--- config.mk ---
export PLATFORM = ihp-sg13g2
export DESIGN_NAME = occ_block_fetch
export DESIGN_NICKNAME = d
export VERILOG_FILES = /design/src/rtl/occ_block_fetch_pkg.sv /design/src/rtl/occ_block_fetch_cache1.sv /design/src/rtl/occ_block_fetch.sv
export SDC_FILE = /design/constraint.sdc
export NUM_CORES = 2
export LEC_CHECK = 0
export ABC_AREA = 1
export BUFFER_PORTS_ARGS = -buffer_cell sg13g2_buf_2
export CORE_ASPECT_RATIO = 0.9
export CORE_MARGIN = 17
export CORE_UTILIZATION = 50
export DETAILED_ROUTE_END_ITERATION = 16
export PLACE_DENSITY = 0.76
export SYNTH_ARGS = -nofsm -noshare
export SYNTH_HDL_FRONTEND = slang
export SYNTH_SLANG_ARGS = --single-unit
--- constraint.sdc ---
create_clock -name clk -period 12 [get_ports clk]
set_input_delay 1.2 -clock clk [delete_from_list [all_inputs] [get_ports clk]]
set_output_delay 1.2 -clock clk [all_outputs]
set_load 0.05 [all_outputs]
--- src/rtl/occ_block_fetch_pkg.sv ---
// BwaMemDefines: shared definitions for the occurrence-block fetch path.
//   - occurrence block geometry (32-byte blocks, 5-bit in-block offset)
//   - count types for single and four-symbol (A,C,G,T) occurrence counts
//   - fetch FSM state encoding
//   - primary-index adjustment helper
package BwaMemDefines;

  localparam int unsigned OCC_BLK_BYTES = 32;
  localparam int unsigned OCC_BLK_SHIFT = 5;
  localparam int unsigned OCC_BLK_BITS  = 256;
  localparam int unsigned OCC_CNT_W     = 40;
  localparam int unsigned OCC_BLK_IDX_W = OCC_CNT_W - OCC_BLK_SHIFT;

  typedef logic [OCC_CNT_W-1:0]            occ_cnt_t;
  typedef logic [3:0][OCC_CNT_W-1:0]       occ4_t;
  typedef logic [OCC_BLK_IDX_W-1:0]        occ_blk_idx_t;
  typedef logic [OCC_BLK_BITS-1:0]         occ_blk_data_t;

  typedef enum logic [2:0] {
    ST_IDLE,
    ST_RD_ADDR,
    ST_WAIT_RSP,
    ST_DEC_START,
    ST_DEC_WAIT,
    ST_RESP
  } occ_fetch_state_e;

  // The primary row is not stored in the BWT, so positions at or past it
  // shift down by one.
  function automatic occ_cnt_t occ_adjust_k(occ_cnt_t k, occ_cnt_t primary);
    return k - occ_cnt_t'(k >= primary);
  endfunction

endpackage

--- src/rtl/occ_block_fetch_cache1.sv ---
// occ_blk_cache1: one-entry occurrence block cache.
//   clk, rst_n    clock, async active-low reset
//   inv_i         invalidate (wins over a same-cycle fill)
//   fill_i        write fill_blk_i / fill_data_i and mark valid
//   lookup_blk_i  block index to look up
//   hit_o         valid entry whose block index matches lookup_blk_i
//   data_o        stored block data (independent of valid)
module occ_blk_cache1
  import BwaMemDefines::*;
(
  input  logic          clk,
  input  logic          rst_n,
  input  logic          inv_i,
  input  logic          fill_i,
  input  occ_blk_idx_t  fill_blk_i,
  input  occ_blk_data_t fill_data_i,
  input  occ_blk_idx_t  lookup_blk_i,
  output logic          hit_o,
  output occ_blk_data_t data_o
);

  logic          vld_q;
  occ_blk_idx_t  blk_q;
  occ_blk_data_t data_q;

  always_ff @(posedge clk or negedge rst_n) begin
    if (!rst_n) begin
      vld_q  <= 1'b0;
      blk_q  <= '0;
      data_q <= '0;
    end else begin
      if (fill_i) begin
        vld_q  <= 1'b1;
        blk_q  <= fill_blk_i;
        data_q <= fill_data_i;
      end
      // Data is still written on a colliding invalidate; only validity drops.
      if (inv_i) begin
        vld_q <= 1'b0;
      end
    end
  end

  assign hit_o  = vld_q && (blk_q == lookup_blk_i);
  assign data_o = data_q;

endmodule

--- src/rtl/occ_block_fetch.sv ---
// occ_block_fetch: upstream feeder for the occurrence decompressor.
// Takes a BWT position k, applies the primary-index adjustment, fetches the
// 32-byte occurrence block (or reuses the cached one), drives the external
// decompressor with block + in-block offset and returns the four counts.
//   cfg_primary, cfg_bwt_base, cache_inv   configuration / cache control
//   req_valid/req_ready/req_k/req_tag       request channel (k = all-ones is -1)
//   mem_rd_valid/mem_rd_ready/mem_rd_addr   memory read-address channel
//   mem_rsp_valid/mem_rsp_data              memory read data (no backpressure)
//   dec_block/dec_i/dec_start/dec_busy/
//   dec_finish/dec_val                      decompressor interface
//   rsp_valid/rsp_ready/rsp_occ/rsp_tag     result channel
module occ_block_fetch
  import BwaMemDefines::*;
#(
  parameter int unsigned ADDR_W = 64,
  parameter int unsigned TAG_W  = 8
) (
  input  logic              clk,
  input  logic              rst_n,
  input  logic [39:0]       cfg_primary,
  input  logic [ADDR_W-1:0] cfg_bwt_base,
  input  logic              cache_inv,
  input  logic              req_valid,
  output logic              req_ready,
  input  logic [39:0]       req_k,
  input  logic [TAG_W-1:0]  req_tag,
  output logic              mem_rd_valid,
  input  logic              mem_rd_ready,
  output logic [ADDR_W-1:0] mem_rd_addr,
  input  logic              mem_rsp_valid,
  input  logic [255:0]      mem_rsp_data,
  output logic [255:0]      dec_block,
  output logic [4:0]        dec_i,
  output logic              dec_start,
  input  logic              dec_busy,
  input  logic              dec_finish,
  input  logic [3:0][39:0]  dec_val,
  output logic              rsp_valid,
  input  logic              rsp_ready,
  output logic [3:0][39:0]  rsp_occ,
  output logic [TAG_W-1:0]  rsp_tag
);

  occ_fetch_state_e  state_q;
  logic              req_ready_q;
  logic              mem_rd_valid_q;
  logic [ADDR_W-1:0] mem_rd_addr_q;
  occ_blk_data_t     dec_block_q;
  logic [4:0]        dec_i_q;
  logic              dec_start_q;
  logic              rsp_valid_q;
  occ4_t             rsp_occ_q;
  logic [TAG_W-1:0]  rsp_tag_q;
  occ_blk_idx_t      blk_q;

  occ_cnt_t          kk_d;
  occ_blk_idx_t      blk_d;
  logic [4:0]        off_d;
  logic [ADDR_W-1:0] addr_d;
  logic              k_neg_d;
  logic              accept;
  logic              cache_hit;
  logic              cache_fill;
  occ_blk_data_t     cache_data;

  always_comb begin
    kk_d    = occ_adjust_k(req_k, cfg_primary);
    blk_d   = kk_d[OCC_CNT_W-1:OCC_BLK_SHIFT];
    off_d   = kk_d[OCC_BLK_SHIFT-1:0];
    addr_d  = cfg_bwt_base + ADDR_W'({blk_d, {OCC_BLK_SHIFT{1'b0}}});
    k_neg_d = &req_k;
  end

  assign accept     = req_valid && req_ready_q;
  assign cache_fill = (state_q == ST_WAIT_RSP) && mem_rsp_valid;

  occ_blk_cache1 u_cache (
    .clk          (clk),
    .rst_n        (rst_n),
    .inv_i        (cache_inv),
    .fill_i       (cache_fill),
    .fill_blk_i   (blk_q),
    .fill_data_i  (mem_rsp_data),
    .lookup_blk_i (blk_d),
    .hit_o        (cache_hit),
    .data_o       (cache_data)
  );

  always_ff @(posedge clk or negedge rst_n) begin
    if (!rst_n) begin
      state_q        <= ST_IDLE;
      req_ready_q    <= 1'b0;
      mem_rd_valid_q <= 1'b0;
      mem_rd_addr_q  <= '0;
      dec_block_q    <= '0;
      dec_i_q        <= '0;
      dec_start_q    <= 1'b0;
      rsp_valid_q    <= 1'b0;
      rsp_occ_q      <= '0;
      rsp_tag_q      <= '0;
      blk_q          <= '0;
    end else begin
      dec_start_q <= 1'b0;
      unique case (state_q)
        ST_IDLE: begin
          req_ready_q <= 1'b1;
          if (accept) begin
            req_ready_q <= 1'b0;
            rsp_tag_q   <= req_tag;
            if (k_neg_d) begin
              rsp_occ_q   <= '0;
              rsp_valid_q <= 1'b1;
              state_q     <= ST_RESP;
            end else begin
              blk_q   <= blk_d;
              dec_i_q <= off_d;
              if (cache_hit) begin
                dec_block_q <= cache_data;
                state_q     <= ST_DEC_START;
              end else begin
                mem_rd_addr_q  <= addr_d;
                mem_rd_valid_q <= 1'b1;
                state_q        <= ST_RD_ADDR;
              end
            end
          end
        end
        ST_RD_ADDR: begin
          if (mem_rd_ready) begin
            mem_rd_valid_q <= 1'b0;
            state_q        <= ST_WAIT_RSP;
          end
        end
        ST_WAIT_RSP: begin
          // Load straight from memory so a colliding invalidate cannot
          // starve the transaction that caused the fill.
          if (mem_rsp_valid) begin
            dec_block_q <= mem_rsp_data;
            state_q     <= ST_DEC_START;
          end
        end
        ST_DEC_START: begin
          if (!dec_busy) begin
            dec_start_q <= 1'b1;
            state_q     <= ST_DEC_WAIT;
          end
        end
        ST_DEC_WAIT: begin
          if (dec_finish) begin
            rsp_occ_q   <= dec_val;
            rsp_valid_q <= 1'b1;
            state_q     <= ST_RESP;
          end
        end
        ST_RESP: begin
          if (rsp_ready) begin
            rsp_valid_q <= 1'b0;
            req_ready_q <= 1'b1;
            state_q     <= ST_IDLE;
          end
        end
        default: begin
          state_q <= ST_IDLE;
        end
      endcase
    end
  end

  assign req_ready    = req_ready_q;
  assign mem_rd_valid = mem_rd_valid_q;
  assign mem_rd_addr  = mem_rd_addr_q;
  assign dec_block    = dec_block_q;
  assign dec_i        = dec_i_q;
  assign dec_start    = dec_start_q;
  assign rsp_valid    = rsp_valid_q;
  assign rsp_occ      = rsp_occ_q;
  assign rsp_tag      = rsp_tag_q;

endmodule
--- ihp-sg13g2_excerpts/config.mk ---
# Some lines of ihp-sg13g2/config.mk
# The design's config.mk overrides what is set with ?=.
export DONT_USE_CELLS += \
sg13g2_lgcp_1 \
sg13g2_sighold \
sg13g2_slgcp_1 \
sg13g2_dfrbp_2
export CORE_MARGIN ?= 17.5
export PLACE_DENSITY ?= 0.65
export MIN_ROUTING_LAYER    ?= Metal2
export MAX_ROUTING_LAYER    ?= Metal5
--- ihp-sg13g2_excerpts/tech.lef ---
# Some lines of ihp-sg13g2/lef/sg13g2_tech.lef
LAYER Metal2
  TYPE ROUTING ;
  DIRECTION VERTICAL ;
  PITCH 0.48 ;
  WIDTH 0.20 ;
END Metal2
LAYER Metal3
  TYPE ROUTING ;
  DIRECTION HORIZONTAL ;
  PITCH 0.42 ;
  WIDTH 0.20 ;
END Metal3
LAYER Metal4
  TYPE ROUTING ;
  DIRECTION VERTICAL ;
  PITCH 0.48 ;
  WIDTH 0.20 ;
END Metal4
LAYER Metal5
  TYPE ROUTING ;
  DIRECTION HORIZONTAL ;
  PITCH 0.42 ;
  WIDTH 0.20 ;
END Metal5
# Some lines of ihp-sg13g2/lef/sg13g2_stdcell.lef
SITE CoreSite
  CLASS CORE ;
  SIZE 0.48 BY 3.78 ;
END CoreSite
--- ihp-sg13g2_excerpts/setRC.tcl ---
# Some lines of ihp-sg13g2/setRC.tcl
# kohm/um and pF/um, for estimates until the routed wires are extracted.
set_layer_rc -layer Metal2 -resistance 2.53519E-03 -capacitance 1.69121E-04
set_layer_rc -layer Metal3 -resistance 1.54329E-03 -capacitance 1.82832E-04
set_layer_rc -layer Metal4 -resistance 6.31424E-04 -capacitance 1.66454E-04
set_layer_rc -layer Metal5 -resistance 6.84051E-04 -capacitance 8.57431E-05
set_wire_rc -signal -resistance 2.07259E-03 -capacitance 1.73072E-04
set_wire_rc -clock -resistance 2.48603E-03 -capacitance 1.44812E-04
--- ihp-sg13g2_excerpts/cells.lib ---
/* Parts of the Liberty data used for synthesis and timing (excerpt, values as in the source). It
   holds, for a selection of cell families, the type with the most total area after synthesis. It
   also covers part of the worst setup path after layout. Some of that path's arcs have their delay
   table, with only the index points near the path's slews and loads. Other cells, attributes and
   tables are omitted. */
/* ihp-sg13g2/lib/sg13g2_stdcell_typ_1p20V_25C.lib */
library (sg13g2_stdcell_typ_1p20V_25C) {
  delay_model : table_lookup;
  capacitive_load_unit (1,pf);
  leakage_power_unit : "1pW";
  time_unit : "1ns";
  voltage_unit : "1V";
  nom_temperature : 25;
  nom_voltage : 1.2;
  operating_conditions (sg13g2_stdcell_typ_1p20V_25C) {
    process : 1;
    temperature : 25;
    voltage : 1.2;
  }
  lu_table_template (TIMING_DELAY_7x7ds1) {
    variable_1 : input_net_transition;
    variable_2 : total_output_net_capacitance;
  }
  cell (sg13g2_a21oi_1) {
    area : 9.072;
    cell_leakage_power : 114.477;
    pin (Y) {
      direction : "output";
      function : "!((A1*A2)+B1)";
    }
    pin (A1) {
      direction : "input";
      capacitance : 0.00301392;
      rise_capacitance : 0.00298592;
      fall_capacitance : 0.00304192;
    }
    pin (A2) {
      direction : "input";
      capacitance : 0.00304949;
      rise_capacitance : 0.00309582;
      fall_capacitance : 0.00300316;
    }
    pin (B1) {
      direction : "input";
      capacitance : 0.00287829;
      rise_capacitance : 0.0029488;
      fall_capacitance : 0.00280779;
    }
  }
  cell (sg13g2_buf_1) {
    area : 7.2576;
    pin (X) {
      direction : "output";
      function : "A";
      timing () {
        related_pin : "A";
        timing_sense : positive_unate;
        timing_type : combinational;
        cell_rise (TIMING_DELAY_7x7ds1) {
          index_1 ("0.0966, 0.174, 0.3294, 0.6408");
          index_2 ("0.0234, 0.039, 0.0648");
          values ( \
            "0.149228, 0.192875, 0.26469", \
            "0.170779, 0.214343, 0.286279", \
            "0.202704, 0.246186, 0.317797", \
            "0.249008, 0.292117, 0.363637" \
          );
        }
      }
    }
    pin (A) {
      direction : "input";
      capacitance : 0.00226339;
      rise_capacitance : 0.00229273;
      fall_capacitance : 0.00223405;
    }
  }
  cell (sg13g2_dfrbpq_1) {
    area : 48.9888;
    cell_leakage_power : 510.516;
    pin (Q) {
      direction : "output";
      function : "IQ";
    }
    pin (CLK) {
      direction : "input";
      capacitance : 0.00276968;
      rise_capacitance : 0.00296935;
      fall_capacitance : 0.00253673;
    }
    pin (D) {
      direction : "input";
      capacitance : 0.00141962;
      rise_capacitance : 0.00140953;
      fall_capacitance : 0.00142972;
    }
    pin (RESET_B) {
      direction : "input";
      capacitance : 0.00508666;
      rise_capacitance : 0.00509659;
      fall_capacitance : 0.00507838;
    }
    ff (IQ,IQN) {
      clear : "RESET_B'";
      clocked_on : "CLK";
      next_state : "D";
    }
  }
  cell (sg13g2_inv_1) {
    area : 5.4432;
    pin (Y) {
      direction : "output";
      function : "!(A)";
      timing () {
        related_pin : "A";
        timing_sense : negative_unate;
        timing_type : combinational;
        cell_fall (TIMING_DELAY_7x7ds1) {
          index_1 ("0.0186, 0.0966");
          index_2 ("0.001, 0.0234, 0.039");
          values ( \
            "0.0198838, 0.0721482, 0.106608", \
            "0.0396842, 0.11785, 0.155482" \
          );
        }
      }
    }
    pin (A) {
      direction : "input";
      capacitance : 0.00286745;
      rise_capacitance : 0.0029192;
      fall_capacitance : 0.00281571;
    }
  }
  cell (sg13g2_nand2_1) {
    area : 7.2576;
    pin (Y) {
      direction : "output";
      function : "!(A*B)";
      timing () {
        related_pin : "B";
        timing_sense : negative_unate;
        timing_type : combinational;
        cell_fall (TIMING_DELAY_7x7ds1) {
          index_1 ("0.0186, 0.0966");
          index_2 ("0.001, 0.0234, 0.039");
          values ( \
            "0.0350609, 0.128175, 0.191859", \
            "0.0596944, 0.16506, 0.229528" \
          );
        }
      }
    }
    pin (A) {
      direction : "input";
      capacitance : 0.00288593;
      rise_capacitance : 0.00292764;
      fall_capacitance : 0.00284422;
    }
    pin (B) {
      direction : "input";
      capacitance : 0.00297812;
      rise_capacitance : 0.00309603;
      fall_capacitance : 0.0028602;
    }
  }
  cell (sg13g2_nor2_1) {
    area : 7.2576;
    cell_leakage_power : 82.9235;
    pin (Y) {
      direction : "output";
      function : "!(A+B)";
      timing () {
        related_pin : "B";
        timing_sense : negative_unate;
        timing_type : combinational;
        cell_fall (TIMING_DELAY_7x7ds1) {
          index_1 ("0.0186, 0.0966, 0.174");
          index_2 ("0.001, 0.0234, 0.039");
          values ( \
            "0.0219387, 0.0737406, 0.108211", \
            "0.0431965, 0.119781, 0.157191", \
            "0.0545436, 0.154157, 0.198188" \
          );
        }
      }
    }
    pin (A) {
      direction : "input";
      capacitance : 0.00304068;
      rise_capacitance : 0.00301218;
      fall_capacitance : 0.00306918;
    }
    pin (B) {
      direction : "input";
      capacitance : 0.00291906;
      rise_capacitance : 0.00299277;
      fall_capacitance : 0.00284534;
    }
  }
}
Cells and area after synthesis, for the excerpt's cell types
{"cell": "dfrbpq_1", "count": 827, "area_um2": 40513.7}
{"cell": "a21oi_1", "count": 613, "area_um2": 5561.1}
{"cell": "nor2_1", "count": 699, "area_um2": 5073.1}
{"cell": "nand2_1", "count": 469, "area_um2": 3403.8}
{"cell": "inv_1", "count": 614, "area_um2": 3342.1}
{"cell": "buf_1", "count": 204, "area_um2": 1480.6}
{"cell": "other types (30)", "count": 1150, "area_um2": 11820.3}
{"cell": "all cells", "count": 4576, "area_um2": 71194.7}

Worst setup path after layout, arc by arc
Loads are pin plus wire capacitance. Wire resistance can move a delay away from a plain table lookup.
{"block": "layout_launch", "path_type": "input-to-reg", "input_arrival_ns": 1.2000}
{"cell": "buf_2", "pins": "A->X", "edge_in_out": "rise->rise", "input_wire_delay_ns": 0.0000, "input_transition_ns": 0.0001, "fanout": 4, "load_pF": 0.0222, "arc_delay_ns": 0.0793, "out_arrival_ns": 1.2794}
{"cell": "inv_1", "pins": "A->Y", "edge_in_out": "rise->fall", "input_wire_delay_ns": 0.0003, "input_transition_ns": 0.0544, "fanout": 3, "load_pF": 0.0122, "arc_delay_ns": 0.0608, "out_arrival_ns": 1.3405}
{"cell": "nand2_1", "pins": "A->Y", "edge_in_out": "fall->rise", "input_wire_delay_ns": 0.0001, "input_transition_ns": 0.0492, "fanout": 2, "load_pF": 0.0072, "arc_delay_ns": 0.0512, "out_arrival_ns": 1.3918}
{"cell": "nor2b_1", "pins": "B_N->Y", "edge_in_out": "rise->rise", "input_wire_delay_ns": 0.0000, "input_transition_ns": 0.0434, "fanout": 1, "load_pF": 0.0041, "arc_delay_ns": 0.1006, "out_arrival_ns": 1.4925}
{"cell": "nand2_1", "pins": "B->Y", "edge_in_out": "rise->fall", "input_wire_delay_ns": 0.0000, "input_transition_ns": 0.0581, "fanout": 1, "load_pF": 0.0040, "arc_delay_ns": 0.0606, "out_arrival_ns": 1.5531}
{"cell": "nand2_1", "pins": "A->Y", "edge_in_out": "fall->rise", "input_wire_delay_ns": 0.0000, "input_transition_ns": 0.0435, "fanout": 1, "load_pF": 0.0042, "arc_delay_ns": 0.0395, "out_arrival_ns": 1.5927}
{"cell": "nand2_1", "pins": "A->Y", "edge_in_out": "rise->fall", "input_wire_delay_ns": 0.0000, "input_transition_ns": 0.0316, "fanout": 1, "load_pF": 0.0039, "arc_delay_ns": 0.0467, "out_arrival_ns": 1.6394}
{"cell": "nand2_1", "pins": "A->Y", "edge_in_out": "fall->rise", "input_wire_delay_ns": 0.0000, "input_transition_ns": 0.0392, "fanout": 1, "load_pF": 0.0105, "arc_delay_ns": 0.0578, "out_arrival_ns": 1.6972}
{"cell": "nand2_1", "pins": "A->Y", "edge_in_out": "rise->fall", "input_wire_delay_ns": 0.0002, "input_transition_ns": 0.0565, "fanout": 1, "load_pF": 0.0039, "arc_delay_ns": 0.0544, "out_arrival_ns": 1.7518}
{"cell": "nand2_1", "pins": "A->Y", "edge_in_out": "fall->rise", "input_wire_delay_ns": 0.0000, "input_transition_ns": 0.0401, "fanout": 1, "load_pF": 0.0088, "arc_delay_ns": 0.0529, "out_arrival_ns": 1.8047}
{"cell": "nand2_2", "pins": "A->Y", "edge_in_out": "rise->fall", "input_wire_delay_ns": 0.0001, "input_transition_ns": 0.0539, "fanout": 1, "load_pF": 0.0078, "arc_delay_ns": 0.0535, "out_arrival_ns": 1.8583}
{"cell": "nand2_2", "pins": "A->Y", "edge_in_out": "fall->rise", "input_wire_delay_ns": 0.0001, "input_transition_ns": 0.0404, "fanout": 1, "load_pF": 0.0170, "arc_delay_ns": 0.0509, "out_arrival_ns": 1.9093}
{"cell": "(+31 left out)"}
{"cell": "and2_1", "pins": "A->X", "edge_in_out": "rise->rise", "input_wire_delay_ns": 0.0000, "input_transition_ns": 0.0979, "fanout": 6, "load_pF": 0.0273, "arc_delay_ns": 0.1792, "out_arrival_ns": 5.2282}
{"cell": "buf_1", "pins": "A->X", "edge_in_out": "rise->rise", "input_wire_delay_ns": 0.0003, "input_transition_ns": 0.1189, "fanout": 7, "load_pF": 0.0357, "arc_delay_ns": 0.1893, "out_arrival_ns": 5.4178}
{"cell": "buf_1", "pins": "A->X", "edge_in_out": "rise->rise", "input_wire_delay_ns": 0.0011, "input_transition_ns": 0.1513, "fanout": 8, "load_pF": 0.0388, "arc_delay_ns": 0.2066, "out_arrival_ns": 5.6255}
{"cell": "buf_1", "pins": "A->X", "edge_in_out": "rise->rise", "input_wire_delay_ns": 0.0010, "input_transition_ns": 0.1636, "fanout": 7, "load_pF": 0.0298, "arc_delay_ns": 0.1853, "out_arrival_ns": 5.8118}
{"cell": "buf_1", "pins": "A->X", "edge_in_out": "rise->rise", "input_wire_delay_ns": 0.0006, "input_transition_ns": 0.1276, "fanout": 8, "load_pF": 0.0474, "arc_delay_ns": 0.2236, "out_arrival_ns": 6.0361}
{"cell": "buf_1", "pins": "A->X", "edge_in_out": "rise->rise", "input_wire_delay_ns": 0.0007, "input_transition_ns": 0.1981, "fanout": 8, "load_pF": 0.0374, "arc_delay_ns": 0.2142, "out_arrival_ns": 6.2509}
{"cell": "buf_1", "pins": "A->X", "edge_in_out": "rise->rise", "input_wire_delay_ns": 0.0011, "input_transition_ns": 0.1582, "fanout": 7, "load_pF": 0.0291, "arc_delay_ns": 0.1821, "out_arrival_ns": 6.4341}
{"cell": "buf_1", "pins": "A->X", "edge_in_out": "rise->rise", "input_wire_delay_ns": 0.0004, "input_transition_ns": 0.1250, "fanout": 6, "load_pF": 0.0252, "arc_delay_ns": 0.1619, "out_arrival_ns": 6.5964}
{"cell": "buf_1", "pins": "A->X", "edge_in_out": "rise->rise", "input_wire_delay_ns": 0.0002, "input_transition_ns": 0.1091, "fanout": 7, "load_pF": 0.0310, "arc_delay_ns": 0.1738, "out_arrival_ns": 6.7704}
{"cell": "buf_1", "pins": "A->X", "edge_in_out": "rise->rise", "input_wire_delay_ns": 0.0003, "input_transition_ns": 0.1323, "fanout": 8, "load_pF": 0.0343, "arc_delay_ns": 0.1895, "out_arrival_ns": 6.9603}
{"cell": "nor2_1", "pins": "B->Y", "edge_in_out": "rise->fall", "input_wire_delay_ns": 0.0003, "input_transition_ns": 0.1457, "fanout": 1, "load_pF": 0.0055, "arc_delay_ns": 0.0688, "out_arrival_ns": 7.0293}
{"cell": "a21oi_1", "pins": "B1->Y", "edge_in_out": "fall->rise", "input_wire_delay_ns": 0.0000, "input_transition_ns": 0.0460, "fanout": 1, "load_pF": 0.0034, "arc_delay_ns": 0.0684, "out_arrival_ns": 7.0978}
{"block": "layout_path_end", "arrival_time_ns": 7.0978, "t_required_ns": 12.2459, "slack_ns": 5.1481}

==> flow_summary.ini <==
[detailed_routing]
route.detailed.drc = 0
drt_first_pass_iters = 5
wl_per_cell_um = 30.8
drt_iter0_drc = 2397
vias = 35993
postRouteAntennaNets = 0
drt-total-wl_um = 185000
vias_per_cell = 6.01

[status]
violations = max-fanout violations
outcome = finished with violations

[synthesis]
syn_nets = 5153
yosysSeqAreaShare_pct = 56.9
synth_area_per_cell_um2 = 15.6
ys_warn_count = 1
synthSimpleGateAreaFrac_pct = 17.3
synthCells = 4576
synth-compound-area-share_pct = 14.6
yosys_register_bits = 827
synth_xor_area_share_pct = 1.75
synth_cell_types = 36
synth_area_um2 = 71200
synthFlopType = dfrbpq_1
synth_comb_area_leader = simple AND/OR/NAND/NOR gates
synthMuxAreaShare_pct = 1.10

[setup_path]
cp-start-kind = input port
crit_arrival_ps = 7100
cp_slowest_cell = nand3_1
cp_common_cell = nand2_2
critPathMaxStageDelay_ps = 300
path_buf_inv = 16
crit_type = input port to flip-flop
cp_top_family = simple AND/OR/NAND/NOR gates
worstPathRequired_ps = 12250
worst_setup_path_end_kind = flip-flop
cp_max_fo = 8

[power_and_ir_drop]
power-per-cell-area_nw_per_um2 = 139
peakVddDrop_mv = 2.98
power_leakage_nw = 3940
power.total_w = 0.0122

[die]
die_w_um = 432
rows = 94
pin_count = 1074
start_util_pct = 50.4
die_y_um = 392
nWellTaps = 0
fp.coreArea_um2 = 141000
fp.dieArea_um2 = 169000

[timing]
tightest_slew_ps = 760
fin_crit_ps = 6850
rsz0062_at_grt = no
fanout_violations = 1
fin_skew_ps = 47.6
final-setup-viol-count = 0
tns_ps = 0
max_slew_margin_pct = 69.7
fmax_mhz = 146
drv_slew = 0
finalHoldViolations = 0
post-route-period-util_pct = 57.1
whs_ps = 275

[clocking]
post-cts-setup-buffer-count = 0
ctsResizeCount = 0
numCtsBuffers = 121
worstSkewPairLatency_ps = 380
clockBufferDepth = 3
ctsHoldBuffers = 0
clkTransAtPathRegs_ps = 20
htree_levels = 4
root_buffer = buf_16
cts_tree = built
cts.sinks = 827

[layout]
n_fill_cell = 7074
finalNetCount = 6558
diodes = 0
area_growth_syn_to_layout_pct = 23.6
drive_above_1_share_pct = 21.2

[worst_hold_path]
hp-class = flip-flop to flip-flop

[global_routing]
grtUsageTotal_pct = 13.4
grt_max_degree = 17
antenna_found_initial = 0
grt_pass1_wl_um = 267000
grt_pass1_vias = 35745
overflow = 0

[flow_run]
maxCapViolCount = 0

[placement]
gp_congestion = 0.635
io_buffers = 1073
hpwl_um = 153000
sequential cells by signal, summed over array words and instances, names as in the netlist:
signal	flops
req_ready	1
dec_start	1
rsp_valid	1
u_cache.data_o	256
dec_block	256
state_q	3
blk_q	35
u_cache.vld_q	1
dec_i	5
rsp_occ	160
u_cache.blk_q	35
mem_rd_valid	1
mem_rd_addr	64
rsp_tag	8
report_power, final:
| group | switching (W) | internal (W) |
|---|---|---|
| registers | 0.000469 | 0.00545 |
| logic | 0.00276 | 0.00113 |
| clock network | 0.000822 | 0.00157 |
cell usage in the layout (no fill, tap or decap), types with 7 or more instances in the layout:
master and instances:
nand2_1 469, a21oi_1 613, xor2_1 23, xnor2_1 63, a22oi_1 14, inv_2 10
nand3_1 210, nor2b_1 25, a221oi_1 8, inv_1 614, buf_2 1073, nor2_1 699
and2_1 11, buf_1 500, nor4_1 18, a21o_1 8, nor3_1 34, nand2b_1 31
nor3_2 7, nand2_2 21, mux2_1 43, nand4_1 15, buf_16 130, nor2_2 16
o21ai_1 489, dfrbpq_1 827
layer usage:
layer	GRT usage (%)	vias up	wire length (um)
Metal1	-	18179	-
Metal2	31.3	16802	90500
Metal3	22.4	995	86000
Metal4	0.731	17	7900
Metal5	0.0342	-	259
synthesized netlist by cell type (3+ instances only):
| library cell | number | area [um2] |
|---|---|---|
| dfrbpq_1 | 827 | 40500 |
| nor2_1 | 699 | 5070 |
| inv_1 | 614 | 3340 |
| a21oi_1 | 613 | 5560 |
| o21ai_1 | 489 | 4440 |
| nand2_1 | 469 | 3400 |
| nand3_1 | 210 | 1910 |
| buf_1 | 204 | 1480 |
| xnor2_1 | 63 | 914 |
| buf_2 | 56 | 508 |
| mux2_1 | 43 | 780 |
| nor3_1 | 34 | 308 |
| nand2b_1 | 31 | 281 |
| buf_4 | 27 | 392 |
| nor2b_1 | 25 | 227 |
| xor2_1 | 23 | 334 |
| nand2_2 | 21 | 229 |
| nor4_1 | 18 | 196 |
| nor2_2 | 16 | 174 |
| nand4_1 | 15 | 163 |
| a22oi_1 | 14 | 152 |
| and2_1 | 11 | 99.8 |
| inv_2 | 10 | 72.6 |
| a21o_1 | 8 | 102 |
| a221oi_1 | 8 | 116 |
| nor3_2 | 7 | 114 |
| nand3b_1 | 5 | 63.5 |
| buf_8 | 4 | 94.3 |
| nor2b_2 | 3 | 38.1 |
cell families (layout without fill, tap and decap cells):
group,Yosys count,in the layout
muxes,43,43
and+or+nand+nor,1569,1569
AOI/OAI and AO/OA,1134,1134
buffers and inverters,917,2329
DFF,827,827
xor gates and xnor gates,86,86
path summary, 6_finish.rpt:
| path | startpoint | end | slack [ps] | depth (start not counted) |
|---|---|---|---|---|
| hold reg to reg | blk_q[5]$_DFFE_PN0P_ | u_cache.blk_q[5]$_DFFE_PN0P_ | 270 | 1 |
| setup / recovery | req_k[3] | dec_block[46]$_DFFE_PN0P_ | 5150 | 55 |
| min in group asynchronous | rst_n | dec_block[143]$_DFFE_PN0P_ | 1120 | 1 |
| setup reg to reg | u_cache.blk_q[0]$_DFFE_PN0P_ | dec_block[46]$_DFFE_PN0P_ | 8200 | 22 |
| max in group asynchronous | rst_n | rsp_occ[43]$_DFFE_PN0P_ | 8870 | 9 |
| hold / removal | blk_q[5]$_DFFE_PN0P_ | u_cache.blk_q[5]$_DFFE_PN0P_ | 270 | 1 |
final cells by class:
class	instances	area (um2)	area share (%)
Sequential cell	827	40500	46.0
Multi-Input combinational cell	2832	24800	28.2
Timing Repair Buffer	1573	13400	15.2
Clock buffer	130	5900	6.70
Inverter	626	3440	3.91
through the flow:
step / std cells / utilization, % / setup slack [ps] / area (um2)
final: 5988 / 62.3 / 5150 / 88000
after global routing: 5988 / 62.3 / 4650 / 88000
after CTS: 5988 / 62.3 / 5310 / 88000
after detailed placement: 5858 / 58.1 / 4870 / 82100
after global placement: 5858 / 58.1 / 5190 / 82100
after floorplan: 4576 / - / 7210 / 71200
worst reg2reg max path, delay by kind of cell, from the launching register on:
family | cells | stage delay (ps)
flops | 1 | 220
buf+inv | 9 | 1720
compound gates | 4 | 380
simple gates | 9 | 1340
(Power assumes the default switching activity.)
